### src/rtl/pulse_pkg.sv
// Shared definitions for the pulse-state sequencer: FSM encoding, config
// register addresses and default widths.
package pulse_pkg;

    localparam int TW_DEF = 20;
    localparam int RW_DEF = 16;
    localparam int GW_DEF = 20;

    localparam logic [1:0] ADDR_PLUSE  = 2'd0;
    localparam logic [1:0] ADDR_DUMP   = 2'd1;
    localparam logic [1:0] ADDR_REPEAT = 2'd2;
    localparam logic [1:0] ADDR_GAP    = 2'd3;

    typedef enum logic [8:0] {
        S_IDLE    = 9'b000000001,
        S_LOAD_P  = 9'b000000010,
        S_LOAD_D  = 9'b000000100,
        S_RELEASE = 9'b000001000,
        S_SETTLE  = 9'b000010000,
        S_RUN     = 9'b000100000,
        S_STEP    = 9'b001000000,
        S_GAP     = 9'b010000000,
        S_FIN     = 9'b100000000
    } state_t;

endpackage

### src/rtl/pulse_dcnt.sv
// Loadable down-counter that never goes below 1; a load of 0 is taken as 1
// so a zero duration still produces a one-cycle interval.
module pulse_dcnt #(
    parameter int W = 20
) (
    input  logic         clk_sys,
    input  logic         rst_n,
    input  logic         i_load,
    input  logic [W-1:0] i_val,
    input  logic         i_dec,
    output logic         o_expire
);

    logic [W-1:0] r_count;

    always_ff @(posedge clk_sys or negedge rst_n) begin
        if (!rst_n) begin
            r_count <= W'(1);
        end else if (i_load) begin
            r_count <= (i_val == '0) ? W'(1) : i_val;
        end else if (i_dec && (r_count > W'(1))) begin
            r_count <= r_count - W'(1);
        end
    end

    assign o_expire = (r_count == W'(1));

endmodule

### src/rtl/pulse_seq_ctrl.sv
// Drives the PLUSE/DUMP pulse-state block through repeated scans: loads its
// time registers, releases its reset, steps it on timecount and gaps scans.
module pulse_seq_ctrl
    import pulse_pkg::*;
#(
    parameter int TW = TW_DEF,
    parameter int RW = RW_DEF,
    parameter int GW = GW_DEF
) (
    input  logic          clk_sys,
    input  logic          rst_n,
    input  logic          cfg_we,
    input  logic [1:0]    cfg_addr,
    input  logic [15:0]   cfg_data,
    input  logic          start,
    input  logic          abort,
    input  logic [TW-1:0] timecount_in,
    input  logic          state_over_n_in,
    output logic          sm_rst_n,
    output logic          clken_p,
    output logic          load,
    output logic          loadchoice,
    output logic [15:0]   datain,
    output logic          busy,
    output logic          done,
    output logic [RW-1:0] scan_cnt
);

    state_t        r_state;
    state_t        w_state_next;
    logic [15:0]   r_pluse_time;
    logic [15:0]   r_dump_time;
    logic [RW-1:0] r_repeat;
    logic [GW-1:0] r_gap;
    logic [RW-1:0] r_scan_cnt;
    logic          w_tmr_expire;
    logic          w_gap_expire;
    logic          w_gap_entry;
    logic          w_run_start;

    always_ff @(posedge clk_sys or negedge rst_n) begin
        if (!rst_n) begin
            r_pluse_time <= '0;
            r_dump_time  <= '0;
            r_repeat     <= '0;
            r_gap        <= '0;
        end else if (cfg_we && (r_state == S_IDLE)) begin
            case (cfg_addr)
                ADDR_PLUSE:  r_pluse_time <= cfg_data;
                ADDR_DUMP:   r_dump_time  <= cfg_data;
                ADDR_REPEAT: r_repeat     <= RW'(cfg_data);
                default:     r_gap        <= GW'(cfg_data);
            endcase
        end
    end

    always_ff @(posedge clk_sys or negedge rst_n) begin
        if (!rst_n) begin
            r_state <= S_IDLE;
        end else begin
            r_state <= w_state_next;
        end
    end

    always_comb begin
        w_state_next = r_state;
        if (abort && (r_state != S_IDLE)) begin
            w_state_next = S_IDLE;
        end else begin
            case (r_state)
                S_IDLE: begin
                    if (start && !abort) begin
                        w_state_next = (r_repeat != '0) ? S_LOAD_P : S_FIN;
                    end
                end
                S_LOAD_P:  w_state_next = S_LOAD_D;
                S_LOAD_D:  w_state_next = S_RELEASE;
                S_RELEASE: w_state_next = S_SETTLE;
                S_SETTLE:  w_state_next = S_RUN;
                S_RUN: begin
                    // STOP from the block wins over a coincident timer expiry
                    if (!state_over_n_in) begin
                        w_state_next = S_GAP;
                    end else if (w_tmr_expire) begin
                        w_state_next = S_STEP;
                    end
                end
                S_STEP: w_state_next = S_SETTLE;
                S_GAP: begin
                    if (w_gap_expire) begin
                        w_state_next = (r_scan_cnt == r_repeat) ? S_FIN : S_LOAD_P;
                    end
                end
                S_FIN:   w_state_next = S_IDLE;
                default: w_state_next = S_IDLE;
            endcase
        end
    end

    assign w_gap_entry = (r_state == S_RUN) && (w_state_next == S_GAP);
    assign w_run_start = (r_state == S_IDLE) && (w_state_next == S_LOAD_P);

    always_ff @(posedge clk_sys or negedge rst_n) begin
        if (!rst_n) begin
            r_scan_cnt <= '0;
        end else if (w_run_start) begin
            r_scan_cnt <= '0;
        end else if (w_gap_entry && (r_scan_cnt != '1)) begin
            r_scan_cnt <= r_scan_cnt + RW'(1);
        end
    end

    pulse_dcnt #(.W(TW)) u_state_tmr (
        .clk_sys  (clk_sys),
        .rst_n    (rst_n),
        .i_load   (r_state == S_SETTLE),
        .i_val    (timecount_in),
        .i_dec    (r_state == S_RUN),
        .o_expire (w_tmr_expire)
    );

    pulse_dcnt #(.W(GW)) u_gap_tmr (
        .clk_sys  (clk_sys),
        .rst_n    (rst_n),
        .i_load   (w_gap_entry),
        .i_val    (r_gap),
        .i_dec    (r_state == S_GAP),
        .o_expire (w_gap_expire)
    );

    // All outputs decode the registered state, so an async reset clears them at once
    assign load       = (r_state == S_LOAD_P) || (r_state == S_LOAD_D);
    assign loadchoice = (r_state == S_LOAD_D);
    assign datain     = (r_state == S_LOAD_P) ? r_pluse_time :
                        (r_state == S_LOAD_D) ? r_dump_time  : 16'd0;
    assign sm_rst_n   = (r_state == S_RELEASE) || (r_state == S_SETTLE) ||
                        (r_state == S_RUN)     || (r_state == S_STEP);
    assign clken_p    = (r_state == S_STEP);
    assign done       = (r_state == S_FIN);
    assign busy       = (r_state != S_IDLE);
    assign scan_cnt   = r_scan_cnt;

endmodule

### config.mk
export PLATFORM = ihp-sg13g2
export DESIGN_NAME = pulse_seq_ctrl
export DESIGN_NICKNAME = d
export VERILOG_FILES = /design/src/rtl/pulse_pkg.sv /design/src/rtl/pulse_dcnt.sv /design/src/rtl/pulse_seq_ctrl.sv
export SDC_FILE = /design/constraint.sdc
export NUM_CORES = 1
export LEC_CHECK = 0
export BUFFER_PORTS_ARGS = -buffer_cell sg13g2_buf_4
export CORE_MARGIN = 24
export CORE_UTILIZATION = 45
export CTS_BUF_LIST = sg13g2_buf_16
export DETAILED_ROUTE_END_ITERATION = 8
export PLACE_DENSITY = 0.66
export SYNTH_ARGS = -nofsm -noshare
export SYNTH_HDL_FRONTEND = slang
export SYNTH_SLANG_ARGS = --single-unit
### constraint.sdc
create_clock -name clk_sys -period 2.43 [get_ports clk_sys]
set_clock_uncertainty 0.1 [all_clocks]
set_input_delay 0.6075 -clock clk_sys [delete_from_list [all_inputs] [get_ports clk_sys]]
set_output_delay 0.6075 -clock clk_sys [all_outputs]
set_load 0.05 [all_outputs]
==> results of run 1 <==
==> registers in the layout (all words and copies together), names as in the netlist <==
register and count:
r_state 9, r_gap 16, r_pluse_time 16, scan_cnt 16
u_state_tmr.r_count 20, r_dump_time 16, r_repeat 16, u_gap_tmr.r_count 20
==> layer usage <==
metal | global-route usage, % | vias to the layer above | routed length (um)
Metal5 | 0 | - | 0
Metal4 | 0 | 0 | 463
Metal3 | 11.6 | 106 | 10700
Metal2 | 19.1 | 2484 | 13900
Metal1 | - | 2724 | -
==> through the flow <==
step	utilization [%]	TNS [ns]	worst slack, ns	instances	hold WS, ns
after floorplan	-	0	0.266	653	0.159
after global placement	50.9	0	0.350	743	0.170
after detailed placement	50.9	0	0.278	743	0.176
after CTS	59.5	0	0.0174	793	0.191
after global routing	59.8	-0.00325	-0.00202	803	0.204
final	59.8	0	0.103	803	0.192
==> path summary, 6_finish.rpt <==
kind,cells past startpoint,slack [ns],to
max,8,0.10,datain[8]
min,2,0.19,u_gap_tmr.r_count[19]
max reg2reg,7,0.38,scan_cnt[13]
min reg2reg,2,0.19,u_gap_tmr.r_count[19]
max in group asynchronous,3,1.20,r_state[6]
min in group asynchronous,2,0.60,u_state_tmr.r_count[10]
==> cell usage in the layout (no fill, tap or decap), types with 31 or more instances in the layout <==
cell type,synthesis,layout
buf_1,16,47
buf_16,0,49
buf_4,3,82
dfrbpq_1,129,128
inv_1,30,31
mux2_1,69,69
nand2_1,48,48
nor2_1,41,41
nor4_1,33,33
o21ai_1,32,32
==> timing repair <==
action,in CTS,in global routing
resized for setup,2,4
setup endpoints to repair,7,18
pin swaps,0,2
setup buffers,0,10
==> worst max-delay path: cells and delay by family, from the launching register on <==
kind            cells  cell delay (ns)
compound gates      1             0.10
buf+inv             4             0.49
flops               1             0.23
simple gates        3             0.52
==> cell type report <==
type	count	area, um^2	share of cell area [%]
inverter	30	163	1.05
sequential	129	6320	40.8
clock buffer	49	2220	14.3
multi-input combinational	453	5130	33.1
clock inverter	1	5.44	0.0351
timing repair buffer	141	1650	10.7
==> power groups by stage <==
stage	registers (uW)	logic, uW	clock network (uW)
3_5_place_dp	3400	419	0
6_report	3380	426	3870
5_1_grt	3420	467	3990
4_1_cts	3380	426	3890
3_3_place_gp	3390	414	0
2_1_floorplan	3330	292	0
==> logic make-up after synthesis <==
kind of cell / after synthesis / share of synthesized area (%)
XOR/XNOR: 44 / 5.30
buffers and inverters: 71 / 4.94
AO/OA/AOI/OAI: 75 / 6.08
flip-flops: 129 / 52.5
AND/OR/NAND/NOR: 265 / 20.8
multiplexers: 69 / 10.4
==> results.sh, run 1 <==
export IMPL_layout_drive_gt1_share_pct=18.7
export IMPL_violations="max-fanout violations"
export IMPL_ios=82
export IMPL_grt_max_degree=17
export IMPL_final_cell_area_um2=15500
export IMPL_relSlewSlack_pct=75.0
export IMPL_drv_fanout=1
export IMPL_synth_seq_cells=129
export IMPL_root_buffer="buf_16"
export IMPL_slowest_stage="dfrbpq_1"
export IMPL_drc_errors=0
export IMPL_die_area_um2=44800
export IMPL_dieWidth_um=212
export IMPL_synth_top_cells_by_area="dfrbpq_1 52%, mux2_1 10%, xor2_1 3.5%, nor4_1 3.0%, nand2_1 2.9%"
export IMPL_synth_top_area_cell="dfrbpq_1"
export IMPL_worst_path_largest_cell_delay_ns=0.23
export IMPL_ys_types=30
export IMPL_hold_path_class="flip-flop to flip-flop"
export IMPL_syn_area_per_cell_um2=18.4
export IMPL_crit_top_cell="buf_2"
export IMPL_routed_wl_um=25100
export IMPL_clk_latency_ns=0.28
export IMPL_antenna_found_initial=0
export IMPL_p_per_area_nw_per_um2=495
export IMPL_p_switching_uw=1290
export IMPL_min_period_ns=2.33
export IMPL_synth_common_cells="129 x dfrbpq_1, 69 x mux2_1, 48 x nand2_1"
export IMPL_clk_path_buf_depth=3
export IMPL_p_leak_uw=0.790
export IMPL_grt_overflow=0
export IMPL_combPwrFrac_pct=5.6
export IMPL_vias_per_cell=6.62
export IMPL_reg2reg_from="r_state[1]"
export IMPL_ir_drop_mv=3.90
export IMPL_synth_nets=697
export IMPL_postSynth_topFlopCell="dfrbpq_1"
export IMPL_clkPwrFrac_pct=50.4
export IMPL_firstDrtPassIters=4
export IMPL_diodes=0
export IMPL_cts_sinks=129
export IMPL_synth_cell_area_um2=12000
export IMPL_fp_coreArea_um2=25900
export IMPL_grt_pass1_vias=5561
export IMPL_grt_usage_pct=7.49
export IMPL_setup_violations=0
export IMPL_min_from="u_gap_tmr.r_count[19]"
export IMPL_hold_viol=0
export IMPL_maxCapViolations=0
export IMPL_fin_crit_sh_pct=95.8
export IMPL_vias=5314
export IMPL_cts_buffers_inserted=49
export IMPL_ys_warnings_count=1
export IMPL_worst_slew_pin_slew_ns=0.628
export IMPL_dpl_hpwl_um=19300
export IMPL_gp_congestion=0.513
export IMPL_synth_top_area_share_pct=52.5
export IMPL_fillers=1276
export IMPL_setup_worst_path_class="flip-flop to primary output"
export IMPL_postRouteAntennaNets=0
export IMPL_seqPwrFrac_pct=44.1
export IMPL_synthMostInstantiatedCell="dfrbpq_1"
export IMPL_taps=0
export IMPL_status="finished, violations left"
export IMPL_seq_area_frac_synth_pct=52.5
export IMPL_internal_power_uw=6390
export IMPL_cp_cell_sequence="nor2_2 -> nand3b_1 -> nor4_1 -> buf_2 -> buf_2 -> a22oi_1 -> inv_1 -> buf_4"
export IMPL_synth_cells=653
export IMPL_die_h_um=212
export IMPL_maxSlewViolCount=0
export IMPL_netSwitchingFraction_pct=16.8
export IMPL_wire_per_inst_um=31.2
export IMPL_crit_arrival_ns=1.62
export IMPL_hold_buffers=0
export IMPL_p_total_uw=7680
export IMPL_place_area_um2=13200
export IMPL_critPathCaptureType="primary output"
export IMPL_rows=42
export IMPL_start_util_pct=46.5
export IMPL_syn_to_final_growth_pct=28.7
export IMPL_startpoint_type="flip-flop"
export IMPL_required_ns=1.72
export IMPL_nNetsFinal=848
export IMPL_clk_pin_slew_ns=0.02
export IMPL_io_buffers=81
export IMPL_grt_first_pass_wirelength_um=38800
export IMPL_crit_path_start="r_state[6]"
export IMPL_drtIter0Drc=287
export IMPL_crit_path_max_fanout=8
export IMPL_cts_tree="done"
export IMPL_h_tree_depth=5
export IMPL_fmaxAchievable_ghz=0.430
Power figures use the tool's default switching activity.
==> run 2: changes to the inputs <==
--- a/config.mk
+++ b/config.mk
@@ -6,11 +6,12 @@
 export NUM_CORES = 1
 export LEC_CHECK = 0
 export BUFFER_PORTS_ARGS = -buffer_cell sg13g2_buf_4
-export CORE_MARGIN = 24
+export CORE_MARGIN = 20
 export CORE_UTILIZATION = 45
 export CTS_BUF_LIST = sg13g2_buf_16
 export DETAILED_ROUTE_END_ITERATION = 8
-export PLACE_DENSITY = 0.66
+export PLACE_DENSITY = 0.68
+export RECOVER_POWER = 50
 export SYNTH_ARGS = -nofsm -noshare
 export SYNTH_HDL_FRONTEND = slang
 export SYNTH_SLANG_ARGS = --single-unit
==> constraint.sdc (replaced) <==
create_clock -name clk_sys -period 2.1 [get_ports clk_sys]
set_clock_uncertainty 0.1 [all_clocks]
set_input_delay 0.525 -clock clk_sys [delete_from_list [all_inputs] [get_ports clk_sys]]
set_output_delay 0.525 -clock clk_sys [all_outputs]
set_load 0.05 [all_outputs]
==> run 2 against run 1 <==
Effect of this change: the flow finishes with violations (max-fanout violations, negative setup slack); sequential share of layout area decreased by 0.68 points; cell area increased by 1.7%; register-to-register slack got worse by 0.15 ns; routed wire length increased by 1.7%; flip-flop and latch count unchanged; worst hold slack got worse by 0.0036 ns; setup slack got worse by 0.15 ns; first-iteration DRC count increased by 5.9%; critical path type unchanged; largest cell class unchanged.
==> results.sh, run 2 (synthesis results as in run 1) <==
export IMPL_status="finished, violations left"
export IMPL_violations="max-fanout violations, negative setup slack"
export IMPL_internal_power_uw=7400
export IMPL_postRouteAntennaNets=0
export IMPL_layout_commonest_cell="dfrbpq_1"
export IMPL_cp_top_family="simple AND/OR/NAND/NOR gates"
export IMPL_maxCapViolations=0
export IMPL_drv_fanout=1
export IMPL_crit_top_cell="buf_2"
export IMPL_grt_usage_pct=8.01
export IMPL_worst_path_largest_cell_delay_ns=0.18
export IMPL_regArea_um2=6320
export IMPL_crit_path_max_fanout=3
export IMPL_grt_overflow=0
export IMPL_setup_violations=17
export IMPL_ios=82
export IMPL_cts_tree="done"
export IMPL_r2r_cells=6
export IMPL_grt_max_degree=17
export IMPL_startpoint_type="flip-flop"
export IMPL_drc_errors=0
export IMPL_clk_pin_slew_ns=0.02
export IMPL_fin_setup_tns_ns=-0.470
export IMPL_critPathCaptureType="primary output"
export IMPL_start_util_pct=46.5
export IMPL_crit_arrival_ns=1.53
export IMPL_hold_end="u_gap_tmr.r_count[19]"
export IMPL_dpl_hpwl_um=18800
export IMPL_grt_first_pass_wirelength_um=38800
export IMPL_drtIter0Drc=304
export IMPL_seqPwrFrac_pct=44.1
export IMPL_taps=0
export IMPL_ir_drop_mv=6.05
export IMPL_cts_sinks=129
export IMPL_antenna_found_initial=0
export IMPL_p_total_uw=8910
export IMPL_combPwrFrac_pct=5.7
export IMPL_fp_coreArea_um2=25900
export IMPL_die_area_um2=41400
export IMPL_rrSetupSlack_ns=0.23
export IMPL_fillers=1234
export IMPL_p_switching_uw=1500
export IMPL_diodes=0
export IMPL_slowest_stage="nand3b_1"
export IMPL_routed_wl_um=25500
export IMPL_worst_hold_slack_ns=0.188
export IMPL_clk_path_buf_depth=3
export IMPL_netSwitchingFraction_pct=16.9
export IMPL_reg_top3="u_gap_tmr.r_count: 20 flops, u_state_tmr.r_count: 20 flops"
export IMPL_critical_path_buf_inv_count=4
export IMPL_cp_cell_sequence="nand2b_1 -> nand3b_1 -> buf_2 -> nor4_2 -> buf_2 -> buf_1 -> or2_1 -> buf_8"
export IMPL_setup_worst_path_class="flip-flop to primary output"
export IMPL_root_buffer="buf_16"
export IMPL_die_h_um=204
export IMPL_fmaxAchievable_ghz=0.465
export IMPL_hold_viol=0
export IMPL_p_leak_uw=0.787
export IMPL_cts_buffers_inserted=49
export IMPL_min_period_ns=2.15
export IMPL_nNetsFinal=859
export IMPL_hold_buffers=0
export IMPL_clkPwrFrac_pct=50.2
export IMPL_multi_input_area_um2=5160
export IMPL_min_from="u_gap_tmr.r_count[19]"
export IMPL_syn_to_final_growth_pct=30.9
export IMPL_relSlewSlack_pct=82.6
export IMPL_layout_drive_gt1_share_pct=17.9
export IMPL_worst_slew_pin_slew_ns=0.437
export IMPL_p_per_area_nw_per_um2=565
export IMPL_final_util_pct=60.8
export IMPL_dieWidth_um=204
export IMPL_firstDrtPassIters=4
export IMPL_mostFrequentLayoutCells="127 x dfrbpq_1, 69 x mux2_1, 68 x buf_1"
export IMPL_io_buffers=81
export IMPL_grt_pass1_vias=5750
export IMPL_vias_per_cell=6.71
export IMPL_maxSlewViolCount=0
export IMPL_setup_ws_ns=-0.0518
export IMPL_reg2reg_from="r_state[4]"
export IMPL_fin_crit_sh_pct=102
export IMPL_vias=5459
export IMPL_rsz0062_at_grt="yes"
export IMPL_clk_latency_ns=0.28
export IMPL_gp_congestion=0.529
export IMPL_r2r_end="r_repeat[11]"
export IMPL_hold_path_class="flip-flop to flip-flop"
export IMPL_h_tree_depth=5
export IMPL_wire_per_inst_um=31.3
export IMPL_rows=42
export IMPL_required_ns=1.47
export IMPL_holdPathStages=2
==> run 2: changes by cell type in the layout (fill, tap and decap cells not counted) <==
cell	before	now
buf_4	82	57
nand2_1	48	47
nand2_2	1	2
inv_1	31	30
buf_1	47	68
buf_8	1	22
nor3_2	0	1
nor3_1	29	28
nor4_2	4	6
nor4_1	33	31
inv_2	0	1
dfrbpq_2	1	2
dfrbpq_1	128	127
buf_2	11	5
==> run 2: how the worst max path moves through the flow <==
stage / depth (start not counted) / from / end
final: 8 / r_state[5] / load
after global placement: 7 / r_state[5] / datain[8]
after global routing: 8 / r_state[5] / load
after detailed placement: 8 / r_state[5] / datain[13]
after CTS: 8 / r_state[6] / datain[9]
after floorplan: 8 / r_state[5] / datain[10]
==> run 2: timing repair <==
action | in CTS | in global routing
resized for setup | 8 | 26
gates cloned | 0 | 0
endpoints found under the hold margin | 0 | 0
setup endpoints to repair | 17 | 18
setup buffers | 4 | 6
pin swaps | 2 | 18
==> run 2: power by group through the flow <==
| stage | Clock (uW) | Combinational, uW | Sequential, uW |
|---|---|---|---|
| after global placement | 0 | 473 | 3940 |
| after floorplan | 0 | 337 | 3850 |
| final | 4470 | 508 | 3930 |
| after global routing | 4600 | 553 | 3960 |
| after detailed placement | 0 | 487 | 3940 |
| after CTS | 4490 | 496 | 3930 |
==> run 2: worst min-delay path, delay by kind of cell (launching register included) <==
family           cells  cell delay [ns]
AO/OA/AOI/OAI        1             0.03
AND/OR/NAND/NOR      1             0.04
flip-flops           1             0.18
==> run 2: per-stage QoR <==
stage | cell area [um^2] | cells | setup slack [ns]
after floorplan | 12000 | 653 | 0.0187
after global placement | 13300 | 754 | 0.143
after detailed placement | 13300 | 754 | 0.0934
after CTS | 15600 | 808 | 0.00591
after global routing | 15800 | 814 | -0.169
final | 15800 | 814 | -0.0518
==> run 2: routing by layer <==
metal	up-vias	routed length, um	global-route usage (%)
Metal4	0	883	0.414
Metal2	2568	13700	19.6
Metal1	2744	-	-
Metal3	147	10900	12.8
Metal5	-	0	0
==> run 2: cell type report <==
class | count | share of cell area, %
Sequential cell | 129 | 40.1
Multi-Input combinational cell | 453 | 32.7
Clock buffer | 49 | 14.1
Timing Repair Buffer | 152 | 12.0
Inverter | 30 | 1.05
Clock inverter | 1 | 0.0345
==> run 3: changes to the inputs <==
--- a/config.mk
+++ b/config.mk
@@ -6,10 +6,10 @@
 export NUM_CORES = 1
 export LEC_CHECK = 0
 export BUFFER_PORTS_ARGS = -buffer_cell sg13g2_buf_4
-export CORE_MARGIN = 20
 export CORE_UTILIZATION = 45
 export CTS_BUF_LIST = sg13g2_buf_16
 export DETAILED_ROUTE_END_ITERATION = 8
+export MAX_ROUTING_LAYER = Metal4
 export PLACE_DENSITY = 0.68
 export RECOVER_POWER = 50
 export SYNTH_ARGS = -nofsm -noshare
==> run 3 against run 2 <==
Effect of this change: the run ends with max-fanout violations unresolved; critical path depth increased by 1; power decreased by 0.14%; sequential power about the same; global-route usage increased by 3.9 points; fmax increased by 8.6%; via count decreased by 0.99%; combinational power increased by 1%; critical path type unchanged; highest routed layer unchanged.
==> results.sh, run 3 (synthesis results as in run 1) <==
export IMPL_die_area_um2=39400
export IMPL_hold_path_class="flip-flop to flip-flop"
export IMPL_wire_per_inst_um=30.6
export IMPL_layout_drive_gt1_share_pct=19.1
export IMPL_dpl_hpwl_um=18500
export IMPL_antenna_found_initial=0
export IMPL_p_leak_uw=0.781
export IMPL_postRouteAntennaNets=0
export IMPL_setup_violations=0
export IMPL_holdPathStages=2
export IMPL_clk_latency_ns=0.28
export IMPL_h_tree_depth=5
export IMPL_stdcell_count=820
export IMPL_relSlewSlack_pct=82.0
export IMPL_diodes=0
export IMPL_fin_crit_sh_pct=94.3
export IMPL_required_ns=1.47
export IMPL_numPlacedInstances=760
export IMPL_r2r_cells=8
export IMPL_vias_per_cell=6.59
export IMPL_mostFrequentLayoutCells="127 x dfrbpq_1, 70 x buf_4, 69 x mux2_1"
export IMPL_critPathCaptureType="primary output"
export IMPL_netSwitchingFraction_pct=16.8
export IMPL_fp_coreArea_um2=25900
export IMPL_cts_sinks=129
export IMPL_cp_cell_sequence="nand2b_1 -> nand3b_1 -> buf_4 -> nor4_2 -> buf_8 -> buf_8 -> a22oi_1 -> inv_1 -> buf_8"
export IMPL_worst_path_largest_cell_delay_ns=0.17
export IMPL_startpoint_type="flip-flop"
export IMPL_reg_top3="u_gap_tmr.r_count: 20 flops, u_state_tmr.r_count: 20 flops"
export IMPL_layout_commonest_cell="dfrbpq_1"
export IMPL_grt_pass1_vias=5822
export IMPL_rsz0062_at_grt="yes"
export IMPL_ios=82
export IMPL_hold_buffers=0
export IMPL_worst_hold_slack_ns=0.181
export IMPL_cts_tree="done"
export IMPL_crit_top_cell="buf_8"
export IMPL_root_buffer="buf_16"
export IMPL_clk_pin_slew_ns=0.02
export IMPL_violations="max-fanout violations"
export IMPL_syn_to_final_growth_pct=31.5
export IMPL_rrSetupSlack_ns=0.30
export IMPL_io_buffers=81
export IMPL_crit_arrival_ns=1.36
export IMPL_start_util_pct=46.5
export IMPL_combPwrFrac_pct=5.8
export IMPL_hold_end="u_gap_tmr.r_count[19]"
export IMPL_reg2reg_from="r_state[1]"
export IMPL_grt_first_pass_wirelength_um=39400
export IMPL_clk_path_buf_depth=3
export IMPL_slowest_stage="dfrbpq_1"
export IMPL_p_switching_uw=1490
export IMPL_crit_path_max_fanout=8
export IMPL_gp_congestion=0.635
export IMPL_setup_worst_path_class="flip-flop to primary output"
export IMPL_status="finished, violations left"
export IMPL_internal_power_uw=7400
export IMPL_min_from="u_gap_tmr.r_count[19]"
export IMPL_maxSlewViolCount=0
export IMPL_grt_max_degree=17
export IMPL_maxCapViolations=0
export IMPL_firstDrtPassIters=4
export IMPL_hold_viol=0
export IMPL_ir_drop_mv=8.68
export IMPL_drv_fanout=1
export IMPL_die_h_um=199
export IMPL_p_per_area_nw_per_um2=561
export IMPL_dieWidth_um=199
export IMPL_worst_slew_pin_slew_ns=0.452
export IMPL_drtIter0Drc=217
export IMPL_grt_usage_pct=11.9
export IMPL_min_period_ns=1.98
export IMPL_r2r_end="u_gap_tmr.r_count[13]"
export IMPL_taps=0
export IMPL_routed_wl_um=25100
export IMPL_drc_errors=0
export IMPL_clkPwrFrac_pct=50.2
export IMPL_nNetsFinal=865
export IMPL_rows=42
export IMPL_vias=5405
export IMPL_cts_buffers_inserted=49
export IMPL_fmaxAchievable_ghz=0.505
export IMPL_seqPwrFrac_pct=44.1
export IMPL_grt_overflow=0
run 3: cell types whose count changed in the layout (fill, tap and decap cells not counted):
cell,previous run,this run
nor4_2,6,7
and4_1,5,4
nand2_2,2,1
nor3_1,28,29
buf_1,68,63
nor3_2,1,0
buf_4,57,70
and4_2,0,1
nand2_1,47,48
buf_8,22,18
buf_2,5,7
nor4_1,31,30
run 3: power by group through the flow:
| stage | Clock (uW) | Sequential (uW) | Combinational [uW] |
|---|---|---|---|
| floorplan | 0 | 3850 | 337 |
| global placement | 0 | 3930 | 473 |
| detailed placement | 0 | 3930 | 489 |
| CTS | 4490 | 3920 | 504 |
| global route | 4610 | 3950 | 561 |
| finish | 4460 | 3920 | 514 |
run 3: metal layers:
metal	wire [um]	global-route usage, %
Metal2	13400	21.5
Metal3	11100	13.7
Metal4	518	0.0785
Metal5	0	-
run 3: through the flow:
stage                     setup WS (ns)  instance area (um^2)  total power, uW  utilization (%)  TNS (ns)
after floorplan                  0.0187                 12000             4190                -         0
after global placement            0.215                 13300             4400             51.3         0
after detailed placement          0.150                 13300             4420             51.3         0
after CTS                        0.0165                 15600             8910             60.4         0
after global routing           -0.00941                 15800             9120             61.1   -0.0206
final                             0.119                 15800             8890             61.1         0
run 3: timing repair:
| action | in CTS | in global routing |
|---|---|---|
| setup buffers | 8 | 2 |
| setup endpoints to repair | 16 | 19 |
| pin swaps | 0 | 7 |
| gates resized for setup | 11 | 23 |
run 3: cell type report:
| class | count | area, um^2 |
|---|---|---|
| clock buffers | 49 | 2220 |
| clock inverters | 1 | 5.44 |
| fillers | 1244 | 10100 |
| inverters | 30 | 165 |
| multi-input cells | 453 | 5160 |
| flip-flops and latches | 129 | 6320 |
| repair buffers | 158 | 1960 |
run 3: how the worst max path moves through the flow:
stage                from         end  depth (start not counted)
2_1_floorplan  r_state[5]  datain[10]                          8
5_1_grt        r_state[5]   datain[7]                          9
3_5_place_dp   r_state[5]  datain[12]                          8
4_1_cts        r_state[3]   datain[9]                          9
3_3_place_gp   r_state[5]   datain[9]                          8
6_report       r_state[5]  datain[13]                          9
run 3: critical path, delay by kind of cell (launching register included):
family	cells	cell delay (ns)
DFF	1	0.17
AOI/OAI and AO/OA	1	0.07
buffers and inverters	5	0.47
and+or+nand+nor	3	0.35
